<file path="config.mk">
export PLATFORM = asap7
export DESIGN_NAME = i3c_sdr_target
export DESIGN_NICKNAME = d
export VERILOG_FILES = /design/src/rtl/i3c_globals_pkg.sv /design/src/rtl/i3c_bus_cond_det.sv /design/src/rtl/i3c_sdr_target.sv
export SDC_FILE = /design/constraint.sdc
export NUM_CORES = 1
export LEC_CHECK = 0
export ABC_AREA = 1
export BUFFER_PORTS_ARGS = -buffer_cell BUFx4_ASAP7_75t_R
export CORE_MARGIN = 1.5
export CORE_UTILIZATION = 40
export CORNER = BC
export DETAILED_ROUTE_END_ITERATION = 8
export MAX_ROUTING_LAYER = M5
export SETUP_SLACK_MARGIN = 20.0
export SYNTH_ARGS = -nofsm -noshare
export SYNTH_HDL_FRONTEND = slang
export SYNTH_SLANG_ARGS = --single-unit
</file>
<file path="constraint.sdc">
# times in ps, capacitances in fF
create_clock -name clock -period 373 [get_ports clock]
set_clock_uncertainty 15 [all_clocks]
set_input_delay 37.3 -clock clock [delete_from_list [all_inputs] [get_ports clock]]
set_output_delay 37.3 -clock clock [all_outputs]
set_load 10 [all_outputs]
</file>
<file path="src/rtl/i3c_globals_pkg.sv">
// Shared types and constants for the I3C SDR target.
package i3c_globals_pkg;

  typedef enum logic [2:0] {IDLE, ADDR, ACK, WR, RD, IGNORE} i3c_tgt_state_e;

  localparam logic [6:0] I3C_BCAST_ADDR = 7'h7E;

  // T-bit value that makes the 9-bit word {data, T} odd parity.
  function automatic logic odd_parity_t(input logic [7:0] d);
    return ~^d;
  endfunction

endpackage

</file>
<file path="src/rtl/i3c_bus_cond_det.sv">
// Synchronizes SCL/SDA and decodes START/Sr, STOP and SCL edges.
module i3c_bus_cond_det #(
  parameter int SYNC_STAGES = 2
) (
  input  logic clock,
  input  logic reset,
  input  logic i_scl,
  input  logic i_sda,
  output logic o_sda,
  output logic o_start,
  output logic o_stop,
  output logic o_scl_rise,
  output logic o_scl_fall
);

  logic [SYNC_STAGES-1:0] r_scl_sync;
  logic [SYNC_STAGES-1:0] r_sda_sync;
  logic                   r_scl_prev;
  logic                   r_sda_prev;
  logic                   w_scl;
  logic                   w_sda;

  // Reset to the idle-bus level so releasing reset never fakes an edge.
  always_ff @(posedge clock or posedge reset) begin
    if (reset) begin
      r_scl_sync <= '1;
      r_sda_sync <= '1;
      r_scl_prev <= 1'b1;
      r_sda_prev <= 1'b1;
    end else begin
      r_scl_sync <= {r_scl_sync[SYNC_STAGES-2:0], i_scl};
      r_sda_sync <= {r_sda_sync[SYNC_STAGES-2:0], i_sda};
      r_scl_prev <= w_scl;
      r_sda_prev <= w_sda;
    end
  end

  assign w_scl      = r_scl_sync[SYNC_STAGES-1];
  assign w_sda      = r_sda_sync[SYNC_STAGES-1];
  assign o_sda      = w_sda;
  assign o_start    = r_scl_prev & w_scl & r_sda_prev & ~w_sda;
  assign o_stop     = r_scl_prev & w_scl & ~r_sda_prev & w_sda;
  assign o_scl_rise = ~r_scl_prev & w_scl;
  assign o_scl_fall = r_scl_prev & ~w_scl;

endmodule

</file>
<file path="src/rtl/i3c_sdr_target.sv">
// I3C SDR bus target: header decode/ACK, parity-checked writes, T-bit terminated reads.
module i3c_sdr_target
  import i3c_globals_pkg::*;
#(
  parameter logic [6:0] TGT_ADDR    = 7'h2A,
  parameter bit         RESP_BCAST  = 1'b1,
  parameter int         SYNC_STAGES = 2
) (
  input  logic       clock,
  input  logic       reset,
  input  logic       scl_in,
  input  logic       sda_in,
  output logic       sda_out,
  output logic       sda_oen,
  output logic [7:0] wr_data,
  output logic       wr_valid,
  output logic       wr_perr,
  input  logic [7:0] rd_data,
  input  logic       rd_valid,
  output logic       rd_ready,
  output logic       busy,
  output logic       xfer_done
);

  i3c_tgt_state_e r_state;
  logic [3:0]     r_bit_cnt;
  logic [7:0]     r_shift;
  logic           r_rnw;
  logic           r_bcast;
  logic           r_ack_on;
  logic           r_rdv;
  logic           r_t_final;
  logic           r_addressed;

  logic w_sda, w_start, w_stop, w_scl_rise, w_scl_fall;
  logic w_hdr_self, w_hdr_bcast, w_hdr_match;

  i3c_bus_cond_det #(.SYNC_STAGES(SYNC_STAGES)) u_cond (
    .clock      (clock),
    .reset      (reset),
    .i_scl      (scl_in),
    .i_sda      (sda_in),
    .o_sda      (w_sda),
    .o_start    (w_start),
    .o_stop     (w_stop),
    .o_scl_rise (w_scl_rise),
    .o_scl_fall (w_scl_fall)
  );

  // Header is judged on the 8th rise: r_shift holds the 7 address bits, w_sda is RnW.
  assign w_hdr_self  = (r_shift[6:0] == TGT_ADDR);
  assign w_hdr_bcast = (r_shift[6:0] == I3C_BCAST_ADDR) && !w_sda && RESP_BCAST;
  assign w_hdr_match = w_hdr_self || w_hdr_bcast;

  always_ff @(posedge clock or posedge reset) begin
    if (reset) begin
      r_state     <= IDLE;
      r_bit_cnt   <= 4'd0;
      r_shift     <= 8'h00;
      r_rnw       <= 1'b0;
      r_bcast     <= 1'b0;
      r_ack_on    <= 1'b0;
      r_rdv       <= 1'b0;
      r_t_final   <= 1'b0;
      r_addressed <= 1'b0;
      sda_out     <= 1'b1;
      sda_oen     <= 1'b1;
      wr_data     <= 8'h00;
      wr_valid    <= 1'b0;
      wr_perr     <= 1'b0;
      rd_ready    <= 1'b0;
      busy        <= 1'b0;
      xfer_done   <= 1'b0;
    end else begin
      wr_valid  <= 1'b0;
      wr_perr   <= 1'b0;
      rd_ready  <= 1'b0;
      xfer_done <= 1'b0;
      if (w_start) begin
        r_state   <= ADDR;
        r_bit_cnt <= 4'd0;
        r_ack_on  <= 1'b0;
        r_t_final <= 1'b0;
        sda_oen   <= 1'b1;
        sda_out   <= 1'b1;
        busy      <= 1'b1;
        // A repeated START keeps the addressed flag of the ongoing frame.
        if (!busy) r_addressed <= 1'b0;
      end else if (w_stop) begin
        r_state     <= IDLE;
        sda_oen     <= 1'b1;
        sda_out     <= 1'b1;
        busy        <= 1'b0;
        xfer_done   <= r_addressed;
        r_addressed <= 1'b0;
      end else begin
        case (r_state)
          IDLE: ;
          ADDR: if (w_scl_rise) begin
            r_shift <= {r_shift[6:0], w_sda};
            if (r_bit_cnt == 4'd7) begin
              r_bit_cnt <= 4'd0;
              r_rnw     <= w_sda;
              r_bcast   <= w_hdr_bcast;
              r_state   <= w_hdr_match ? ACK : IGNORE;
              if (w_hdr_match) r_addressed <= 1'b1;
            end else begin
              r_bit_cnt <= r_bit_cnt + 4'd1;
            end
          end
          ACK: if (w_scl_fall) begin
            if (!r_ack_on) begin
              r_ack_on <= 1'b1;
              sda_out  <= 1'b0;
              sda_oen  <= 1'b0;
            end else begin
              r_ack_on  <= 1'b0;
              r_bit_cnt <= 4'd0;
              if (r_bcast || !r_rnw) begin
                sda_oen <= 1'b1;
                sda_out <= 1'b1;
                r_state <= r_bcast ? IGNORE : WR;
              end else begin
                // The fall ending ACK is also the first data slot of a read.
                r_state <= RD;
                sda_oen <= 1'b0;
                if (rd_valid) begin
                  r_shift  <= rd_data;
                  sda_out  <= rd_data[7];
                  rd_ready <= 1'b1;
                end else begin
                  sda_out   <= 1'b0;
                  r_t_final <= 1'b1;
                end
              end
            end
          end
          WR: if (w_scl_rise) begin
            if (r_bit_cnt == 4'd8) begin
              r_bit_cnt <= 4'd0;
              if (w_sda == odd_parity_t(r_shift)) begin
                wr_data  <= r_shift;
                wr_valid <= 1'b1;
              end else begin
                wr_perr <= 1'b1;
                r_state <= IGNORE;
              end
            end else begin
              r_shift   <= {r_shift[6:0], w_sda};
              r_bit_cnt <= r_bit_cnt + 4'd1;
            end
          end
          RD: begin
            // r_bit_cnt is the slot currently on the bus: 0..7 data, 8 = T-bit.
            if (w_scl_rise && r_bit_cnt == 4'd7) r_rdv <= rd_valid;
            if (w_scl_fall) begin
              if (r_t_final) begin
                sda_oen   <= 1'b1;
                sda_out   <= 1'b1;
                r_t_final <= 1'b0;
                r_state   <= IGNORE;
              end else if (r_bit_cnt == 4'd7) begin
                sda_out   <= r_rdv;
                r_t_final <= ~r_rdv;
                r_bit_cnt <= 4'd8;
              end else if (r_bit_cnt == 4'd8) begin
                r_shift   <= rd_data;
                sda_out   <= rd_data[7];
                rd_ready  <= 1'b1;
                r_bit_cnt <= 4'd0;
              end else begin
                r_shift   <= {r_shift[6:0], 1'b0};
                sda_out   <= r_shift[6];
                r_bit_cnt <= r_bit_cnt + 4'd1;
              end
            end
          end
          IGNORE: begin
            sda_oen <= 1'b1;
            sda_out <= 1'b1;
          end
          default: r_state <= IDLE;
        endcase
      end
    end
  end

endmodule

</file>
==> results of run 1 <==
[per-layer routing]
metal	share of wire	up-vias	GRT usage
M7	0	-	-
M6	0	0	-
M5	0.026	0	0.0153
M4	0.068	18	0.0154
M3	0.45	113	0.102
M2	0.45	1571	0.145
M1	-	1141	-
[placed cells by master, fill, tap and decap left out, drive strengths merged, types with 8 or more instances in the layout]
cell type / netlist / routed
INV: 66 / 66
NAND2: 56 / 56
DFFASRHQN: 42 / 42
TIEHI: 1 / 42
BUF: 8 / 40
OAI21: 33 / 33
NOR2: 33 / 33
OA21: 24 / 24
AO21: 15 / 15
AND3: 15 / 15
AOI21: 8 / 8
[synthesized netlist by cell type (2+ instances only)]
cell | n | area share
NAND2x2 | 9 | 0.031
INVx2 | 9 | 0.012
NOR2x1 | 29 | 0.060
OAI21x1 | 33 | 0.091
NOR2x2 | 4 | 0.014
BUFx6f | 3 | 0.010
NAND3x1 | 3 | 0.011
OR4x1 | 5 | 0.012
DFFASRHQNx1 | 42 | 0.38
BUFx2 | 3 | 0.0052
AND3x1 | 13 | 0.027
AND2x2 | 5 | 0.010
OA21x2 | 24 | 0.058
INVx1 | 54 | 0.056
BUFx3 | 2 | 0.0041
INVx3 | 3 | 0.0052
AO21x1 | 14 | 0.029
AOI22x1 | 3 | 0.010
NAND2x1 | 47 | 0.097
XNOR2x2 | 3 | 0.011
XOR2x2 | 5 | 0.019
AOI21x1 | 8 | 0.022
[stage by stage]
stage / std cells / total power (uW) / area (sq um) / hold slack (ps)
global route: 477 / 735 / 49.2 / 4.19
detailed placement: 465 / 626 / 48.2 / 16.2
floorplan: 371 / 586 / 44.0 / 12.3
CTS: 476 / 708 / 49.1 / 0.619
finish: 477 / 704 / 49.2 / 7.22
global placement: 465 / 624 / 48.2 / 16.1
[report_power, final]
part / internal (uW) / switching [uW]
Combinational: 160 / 260
Sequential: 161 / 41.9
Clock: 30.3 / 51.4
Total: 351 / 353
[state kept, by name, summed over array words and instances, names as in the netlist, 2 cells and up]
name               flops
u_cond.r_sda_sync      2
wr_data                8
u_cond.r_scl_sync      2
r_state                3
r_shift                8
r_bit_cnt              4
[cell families after synthesis]
kind of cell    share of synthesized area
compound gates                      0.216
buf+inv                            0.0933
xor+xnor                           0.0304
other cells                       0.00104
simple gates                        0.282
flops                               0.377
[repair_timing]
action,CTS,global route
endpoints found under the hold margin,3,1
setup buffers,0,0
hold buffers,5,1
[worst max-delay path: cells and delay by family (launching register included)]
family | cells | cell delay (ps)
simple gates | 4 | 130
compound gates | 2 | 27
buf+inv | 2 | 23
flops | 1 | 68
[worst max-delay path by stage]
stage | slack [ps] | end | cells after the start | from
final | 102 | r_shift[5] | 8 | u_cond.r_sda_sync[1]
after global routing | 91 | r_shift[5] | 8 | u_cond.r_sda_sync[1]
after CTS | 104 | r_shift[7] | 8 | u_cond.r_sda_sync[1]
after detailed placement | 105 | r_shift[5] | 8 | u_cond.r_sda_sync[1]
after global placement | 110 | r_shift[3] | 8 | u_cond.r_sda_sync[1]
after floorplan | 127 | r_shift[0] | 10 | r_state[2]
[layout make-up]
class | instances | area, sq um | area share
repair buffers | 34 | 3.34 | 0.0679
inverters | 66 | 3.11 | 0.0631
flip-flops and latches | 42 | 15.9 | 0.324
tie cells | 42 | 1.84 | 0.0374
well taps | 74 | 2.16 | 0.0439
clock buffers | 6 | 0.539 | 0.0110
multi-input cells | 213 | 22.3 | 0.453
==> results.py, run 1 <==
metrics = {
    "synth": {
        "syn_area_per_cell_sq_um": 0.128,
        "async_flop_share": 1.00,
        "synth.distinct_cells": 31,
        "synth_seq_cells": 42,
        "synth_area_sq_um": 42.2,
        "ys.flop_type": "DFFASRHQNx1",
        "ys_seq_area_frac": 0.377,
        "yosysWarnings": 1,
        "syn_inst": 330,
    },
    "worst_setup_path": {
        "r2r_end": "r_shift[5]",
        "path_class": "reg2reg",
        "rr_worst_depth": 8,
        "slowest_stage": "DFFASRHQNx1",
        "cp-end-kind": "flop",
        "crit_fanout": 9,
        "path_common_cell": "INVx2",
        "path_cells": "AND3x1 > NOR2x2 > INVx2 > AO21x2 > INVx2 > NAND2x2 > OR2x2 > OAI21x1",
        "cp-start-kind": "flop",
        "critPathMaxStageDelay_ps": 68,
        "required_ps": 397,
        "arrival_ps": 294,
        "r2r_start": "u_cond.r_sda_sync[1]",
        "r2r_slack_ps": 102,
    },
    "finish": {
        "final_layout_size_suffix_gt1_frac": 0.263,
        "antenna_cells": 0,
        "fillCellCount": 571,
        "nNetsFinal": 417,
        "area_growth_pct": 16.6,
        "utilization": 0.482,
    },
    "floorplanning": {
        "core_sq_um": 102,
        "die_w_microns": 13.3,
        "io-pin-count": 28,
        "initial_core_util": 0.414,
        "die-area_sq_um": 176,
        "rows": 37,
        "die_h_microns": 13.3,
    },
    "flow_run": {
        "cap_violations": 0,
    },
    "timing": {
        "slew_headroom": 0.485,
        "finalHoldViolCount": 0,
        "post-route-min-period_ps": 271,
        "finalSetupTns_ps": 0,
        "setup_violations": 0,
        "finalCritPeriodShare": 0.725,
        "finalMaxSlewViolations": 0,
        "rsz0062_at_grt": "no",
        "layout_setup_ws_ps": 102,
        "fmaxAchievable_mhz": 3700,
        "worst_slew_pin_slew_ps": 165,
    },
    "drt": {
        "route.m4.wl_microns": 53,
        "dr_wl_m3_microns": 351,
        "drc_errors": 0,
        "dr.pass1.iters": 4,
        "ant_nets": 0,
        "viasPerCell": 5.96,
        "routed_wl_microns": 781,
        "routedWlPerCell_microns": 1.64,
        "m2Wirelength_microns": 355,
        "vias": 2843,
        "drtIter0Drc": 61,
    },
    "pwr": {
        "peakVddDrop_mv": 3.69,
        "powerDensity_mw_per_mm2": 14300,
        "leakage_uw": 0.0261,
    },
    "global_route": {
        "track_usage": 0.0738,
        "grt_max_degree": 24,
        "grt_remaining_overflow": 0,
        "grt_pass1_wl_mm": 1.31,
        "grt_pass1_vias": 2654,
    },
    "worst_hold_path": {
        "hold-path-endpoint": "u_cond.r_sda_sync[0]",
        "hp-class": "in2reg",
        "hold_depth": 3,
        "hp-start": "sda_in",
    },
    "clocking": {
        "cts_buffers": 5,
        "post_cts_resized": 0,
        "htreeDepth": 2,
        "insertion_delay_ps": 40,
        "cts.reportedPaths.clkPinSlew_ps": 26,
        "cts_tree": "done",
        "cts_root_buf": "BUFx2",
        "cts_buffer_depth": 2,
        "clock-sinks": 42,
    },
    "placement": {
        "hpwl_microns": 638,
        "detailedPlace.worstSlack_ps": 105,
        "globalplace.congestion": 0.625,
        "io_buffers": 27,
    },
    "status": {
        "run_status": "completed",
    },
}
Power figures use the tool's default switching activity.
==> run 2, diff against run 1 <==
--- a/config.mk
+++ b/config.mk
@@ -5,7 +5,7 @@
 export SDC_FILE = /design/constraint.sdc
 export NUM_CORES = 1
 export LEC_CHECK = 0
-export ABC_AREA = 1
+export ABC_AREA = 0
 export BUFFER_PORTS_ARGS = -buffer_cell BUFx4_ASAP7_75t_R
 export CORE_MARGIN = 1.5
 export CORE_UTILIZATION = 40
==> constraint.sdc (replaced) <==
# times in ps, capacitances in fF
create_clock -name clock -period 220 [get_ports clock]
set_clock_uncertainty 15 [all_clocks]
set_input_delay 22 -clock clock [delete_from_list [all_inputs] [get_ports clock]]
set_output_delay 22 -clock clock [all_outputs]
set_load 10 [all_outputs]
==> results.py, run 2 <==
metrics = {
    "worst_setup_path": {
        "path_class": "reg2reg",
        "r2r_end": "r_state[1]",
        "slowest_stage": "DFFASRHQNx1",
        "r2r_start": "u_cond.r_sda_sync[1]",
        "path_common_cell": "XNOR2x1",
        "crit_family": "XOR/XNOR gates",
        "path_cells": "XNOR2x1 > XNOR2x1 > XNOR2x1 > XNOR2x2 > AO21x2 > AND5x1 > AO21x2",
        "crit_start": "u_cond.r_sda_sync[1]",
        "required_ps": 233,
        "cp-end-kind": "flop",
        "cp-start-kind": "flop",
        "critPathMaxStageDelay_ps": 55,
        "r2r_slack_ps": -12,
        "rr_worst_depth": 7,
        "path_buf_inv": 0,
        "arrival_ps": 245,
        "crit_fanout": 4,
    },
    "timing": {
        "holdWs_ps": 1.65,
        "finalCritPeriodShare": 1.05,
        "setup_violations": 22,
        "finalMaxSlewViolations": 0,
        "worst_slew_pin_slew_ps": 53.6,
        "layout_setup_ws_ps": -11.7,
        "finalHoldViolCount": 0,
        "slew_headroom": 0.833,
        "post-route-min-period_ps": 232,
        "fmaxAchievable_mhz": 4320,
        "rsz0062_at_grt": "yes",
    },
    "global_route": {
        "grt_remaining_overflow": 0,
        "grt_pass1_wl_mm": 1.28,
        "track_usage": 0.0787,
        "grt_max_degree": 19,
        "grt_pass1_vias": 2726,
    },
    "drt": {
        "routedWlPerCell_microns": 1.63,
        "routed_wl_microns": 773,
        "dr.pass1.iters": 2,
        "ant_nets": 0,
        "vias": 2840,
        "drtIter0Drc": 45,
        "viasPerCell": 6.00,
        "drc_errors": 0,
    },
    "synth": {
        "ys_seq_area_frac": 0.433,
        "synthTopCellsByArea": "DFFASRHQNx1 43%, NAND2x1 6.0%, OA21x2 5.6%",
        "ys_top_cells_by_count": "42 x DFFASRHQNx1, 33 x INVx1, 25 x NAND2x1",
        "async_flop_share": 1.00,
        "ys.flop_type": "DFFASRHQNx1",
        "synth.most_common_cell": "DFFASRHQNx1",
        "syn_inst": 258,
        "synth_seq_cells": 42,
        "synth_top_area_cell": "DFFASRHQNx1",
        "synth_area_sq_um": 36.8,
        "yosysWarnings": 1,
        "syn_area_per_cell_sq_um": 0.142,
        "synth.distinct_cells": 43,
        "synth_top_area_frac": 0.433,
    },
    "clocking": {
        "cts.reportedPaths.clkPinSlew_ps": 32,
        "cts_buffers": 5,
        "cts_buffer_depth": 2,
        "cts_root_buf": "BUFx2",
        "htreeDepth": 2,
        "cts_tree": "done",
        "insertion_delay_ps": 42,
        "clock-sinks": 42,
    },
    "finish": {
        "layout_common_cells": "50 x BUFx3, 42 x DFFASRHQNx1, 42 x TIEHIx1",
        "fillCellCount": 505,
        "multi_input_area_sq_um": 18.6,
        "utilization": 0.567,
        "largest_registers": "r_shift: 8 flops, wr_data: 8 flops, r_bit_cnt: 4 flops",
        "final_area_sq_um": 51.2,
        "final_layout_size_suffix_gt1_frac": 0.484,
        "antenna_cells": 0,
        "nNetsFinal": 415,
        "area_growth_pct": 39.3,
        "layout_commonest_cell": "BUFx3",
        "regArea_sq_um": 15.9,
    },
    "floorplanning": {
        "die-area_sq_um": 158,
        "initial_core_util": 0.407,
        "rows": 35,
        "die_h_microns": 12.6,
        "die_w_microns": 12.6,
        "core_sq_um": 90.3,
        "io-pin-count": 28,
    },
    "pwr": {
        "powerDensity_mw_per_mm2": 31100,
        "peakVddDrop_mv": 11.8,
        "leakage_uw": 0.0317,
        "finalPower_uw": 1590,
    },
    "flow_run": {
        "cap_violations": 0,
    },
    "worst_hold_path": {
        "hold_depth": 4,
        "hp-start": "sda_in",
        "hp-class": "in2reg",
        "hold-path-endpoint": "u_cond.r_sda_sync[0]",
    },
    "placement": {
        "hpwl_microns": 596,
        "placed_area_sq_um": 47.2,
        "globalplace.congestion": 0.637,
        "io_buffers": 27,
    },
    "status": {
        "violations": "setup timing",
        "run_status": "finished with violations",
    },
}
run 2: cell families (layout without fill, tap and decap cells):
group	after synthesis	in the layout	share of synthesized area
other	1	42	0.00119
XOR/XNOR	9	9	0.0409
AND/OR/NAND/NOR	83	83	0.219
AO/OA/AOI/OAI	74	74	0.221
flip-flops	42	42	0.433
buffers and inverters	49	153	0.0845
run 2: layout make-up:
cell class | instances | share of cell area
clock buffer | 6 | 0.0105
tie | 42 | 0.0359
inverter | 36 | 0.0330
sequential | 42 | 0.311
clock inverter | 2 | 0.00285
tap | 70 | 0.0399
timing repair buffer | 109 | 0.204
multi-input combinational | 166 | 0.362
run 2: where the power goes:
part	total, uW	switching (uW)	internal [uW]
logic	1040	484	560
registers	394	62.6	331
clock network	157	100	56.6
run 2: routing by layer:
| layer | vias up | routed length (microns) | GRT usage | part of all wire |
|---|---|---|---|---|
| M6 | 0 | 0 | - | 0 |
| M1 | 1115 | - | - | - |
| M5 | 0 | 23 | 0.0162 | 0.030 |
| M2 | 1574 | 302 | 0.141 | 0.39 |
| M4 | 20 | 66 | 0.0160 | 0.085 |
| M7 | - | 0 | - | 0 |
| M3 | 131 | 380 | 0.121 | 0.49 |
run 2: worst max path at each step:
| stage | to | cells past startpoint |
|---|---|---|
| after floorplan | r_shift[5] | 7 |
| after global placement | r_state[0] | 9 |
| after detailed placement | r_state[0] | 9 |
| after CTS | r_state[0] | 7 |
| after global routing | r_state[0] | 9 |
| final | r_state[1] | 7 |
run 2: what timing repair did:
item,4_1_cts,5_1_grt
pin swaps,16,7
hold endpoints to repair,39,0
setup buffers,7,6
resized for setup,13,4
hold buffers,17,0
endpoints found under the setup margin,31,31
run 2: through the flow:
step	setup TNS, ps	instances	worst slack (ps)
floorplan	-236	299	-16.1
global placement	-92.2	435	-10.8
detailed placement	-105	435	-10.2
CTS	-176	467	-12.4
global route	-292	473	-16.9
finish	-159	473	-11.7
run 2: worst min-delay path: cells and delay by family:
kind / cells / cell delay (ps)
buffers and inverters: 4 / 52
==> run 3, diff against run 2 <==
--- a/config.mk
+++ b/config.mk
@@ -16,3 +16,4 @@
 export SYNTH_ARGS = -nofsm -noshare
 export SYNTH_HDL_FRONTEND = slang
 export SYNTH_SLANG_ARGS = --single-unit
+export TNS_END_PERCENT = 1
==> results.py, run 3 (same netlist as run 2, synthesis figures left out) <==
metrics = {
    "clocking": {
        "cts_buffer_depth": 2,
        "cts_root_buf": "BUFx2",
        "insertion_delay_ps": 40,
        "cts_buffers": 5,
        "htreeDepth": 2,
        "cts_tree": "done",
        "cts.reportedPaths.clkPinSlew_ps": 28,
        "clock-sinks": 42,
    },
    "drt": {
        "routed_wl_microns": 783,
        "drtIter0Drc": 55,
        "routedWlPerCell_microns": 1.68,
        "vias": 2795,
        "drc_errors": 0,
        "viasPerCell": 6.01,
        "ant_nets": 0,
        "dr.pass1.iters": 2,
    },
    "worst_setup_path": {
        "critPathMaxStageDelay_ps": 57,
        "slowest_stage": "DFFASRHQNx1",
        "path_cells": "INVx2 > AND2x2 > AO21x1 > OA211x2 > OR2x2 > NAND2x1 > OA31x2",
        "required_ps": 236,
        "cp-end-kind": "flop",
        "rr_worst_depth": 7,
        "path_class": "reg2reg",
        "crit_fanout": 8,
        "cp-start-kind": "flop",
        "arrival_ps": 243,
    },
    "pwr": {
        "finalPower_uw": 1530,
        "p_int_uw": 909,
        "swShare": 0.406,
        "powerDensity_mw_per_mm2": 30800,
        "peakVddDrop_mv": 6.49,
        "sequentialPowerShare": 0.255,
        "p_switching_uw": 621,
        "p_clk_frac": 0.119,
        "pwr-share-comb": 0.626,
        "leakage_uw": 0.0298,
    },
    "floorplanning": {
        "initial_core_util": 0.407,
        "io-pin-count": 28,
        "rows": 35,
        "die_h_microns": 12.6,
        "die_w_microns": 12.6,
        "core_sq_um": 90.3,
        "die-area_sq_um": 158,
    },
    "timing": {
        "fmaxAchievable_mhz": 4390,
        "finalMaxSlewViolations": 0,
        "setup_violations": 19,
        "post-route-min-period_ps": 228,
        "finalSetupTns_ps": -86.0,
        "finalHoldViolCount": 0,
        "worst_slew_pin_slew_ps": 99.9,
        "slew_headroom": 0.688,
        "rsz0062_at_grt": "yes",
        "layout_setup_ws_ps": -7.68,
        "finalCritPeriodShare": 1.03,
    },
    "flow_run": {
        "cap_violations": 0,
    },
    "placement": {
        "io_buffers": 27,
        "hpwl_microns": 614,
        "globalplace.congestion": 0.608,
    },
    "worst_hold_path": {
        "hp-class": "in2reg",
        "hold_depth": 4,
    },
    "global_route": {
        "grt_remaining_overflow": 0,
        "grt_pass1_vias": 2707,
        "grt_pass1_wl_mm": 1.27,
        "grt_max_degree": 18,
        "track_usage": 0.0784,
    },
    "status": {
        "run_status": "finished with violations",
        "violations": "setup timing",
    },
    "finish": {
        "layout_commonest_cell": "BUFx3",
        "layout_common_cells": "54 x BUFx3, 42 x DFFASRHQNx1, 42 x TIEHIx1",
        "antenna_cells": 0,
        "nNetsFinal": 407,
        "final_layout_size_suffix_gt1_frac": 0.461,
        "fillCellCount": 480,
        "area_growth_pct": 35.1,
        "largest_registers": "r_shift: 8 flops, wr_data: 8 flops, r_bit_cnt: 4 flops",
    },
}
-- run 3: timing repair --
item	CTS	global route
resized for setup	6	6
pin swaps	4	13
setup buffers	1	0
hold endpoints to repair	13	2
endpoints found under the setup margin	30	30
hold buffers	15	2
-- run 3: worst max-delay path: cells and delay by family (launching register included) --
kind            cells  cell delay, ps
buf+inv             1              21
compound gates      3              66
flops               1              57
simple gates        3              56
-- run 3: through the flow --
step / cell area (sq um) / worst slack (ps) / std cells / hold WS (ps) / utilization
floorplan: 38.5 / -16.1 / 299 / -2.97 / -
global placement: 46.9 / -5.85 / 439 / 13.3 / 0.519
detailed placement: 46.9 / -5.49 / 439 / 13.3 / 0.519
CTS: 49.3 / -8.17 / 463 / 0.475 / 0.546
global route: 49.7 / -13.4 / 465 / 2.32 / 0.550
finish: 49.7 / -7.68 / 465 / 4.37 / 0.550
-- run 3: path summary, 6_finish.rpt --
kind	startpoint	end	slack, ps
setup / recovery	r_state[0]	r_state[0]	-8
hold / removal	sda_in	u_cond.r_sda_sync[0]	4
setup reg to reg	r_state[0]	r_state[0]	-8
hold reg to reg	u_cond.r_sda_sync[0]	u_cond.r_sda_sync[1]	15
max in group asynchronous	reset	sda_out	107
min in group asynchronous	reset	r_addressed	11
-- run 3: cell type report --
cell class / instances / area (sq um) / share of cell area
Clock buffer: 8 / 0.846 / 0.0170
Inverter: 36 / 1.65 / 0.0332
Sequential cell: 42 / 15.9 / 0.321
Tap cell: 70 / 2.04 / 0.0411
Multi-Input combinational cell: 166 / 18.2 / 0.367
Timing Repair Buffer: 101 / 9.16 / 0.184
Tie cell: 42 / 1.84 / 0.0370
-- run 3: power by group through the flow --
stage | logic [uW] | clock network [uW] | registers, uW
final | 958 | 182 | 391
after global routing | 993 | 194 | 396
after CTS | 953 | 185 | 391
after detailed placement | 928 | 0 | 400
after global placement | 923 | 0 | 399
after floorplan | 719 | 0 | 405
-- run 3: metal layers --
metal | global-route usage | share of wire | wire, microns
M2 | 0.143 | 0.42 | 330
M3 | 0.117 | 0.48 | 375
M4 | 0.0162 | 0.069 | 54
M5 | 0.0164 | 0.029 | 23
M6 | - | 0 | 0
M7 | - | 0 | 0
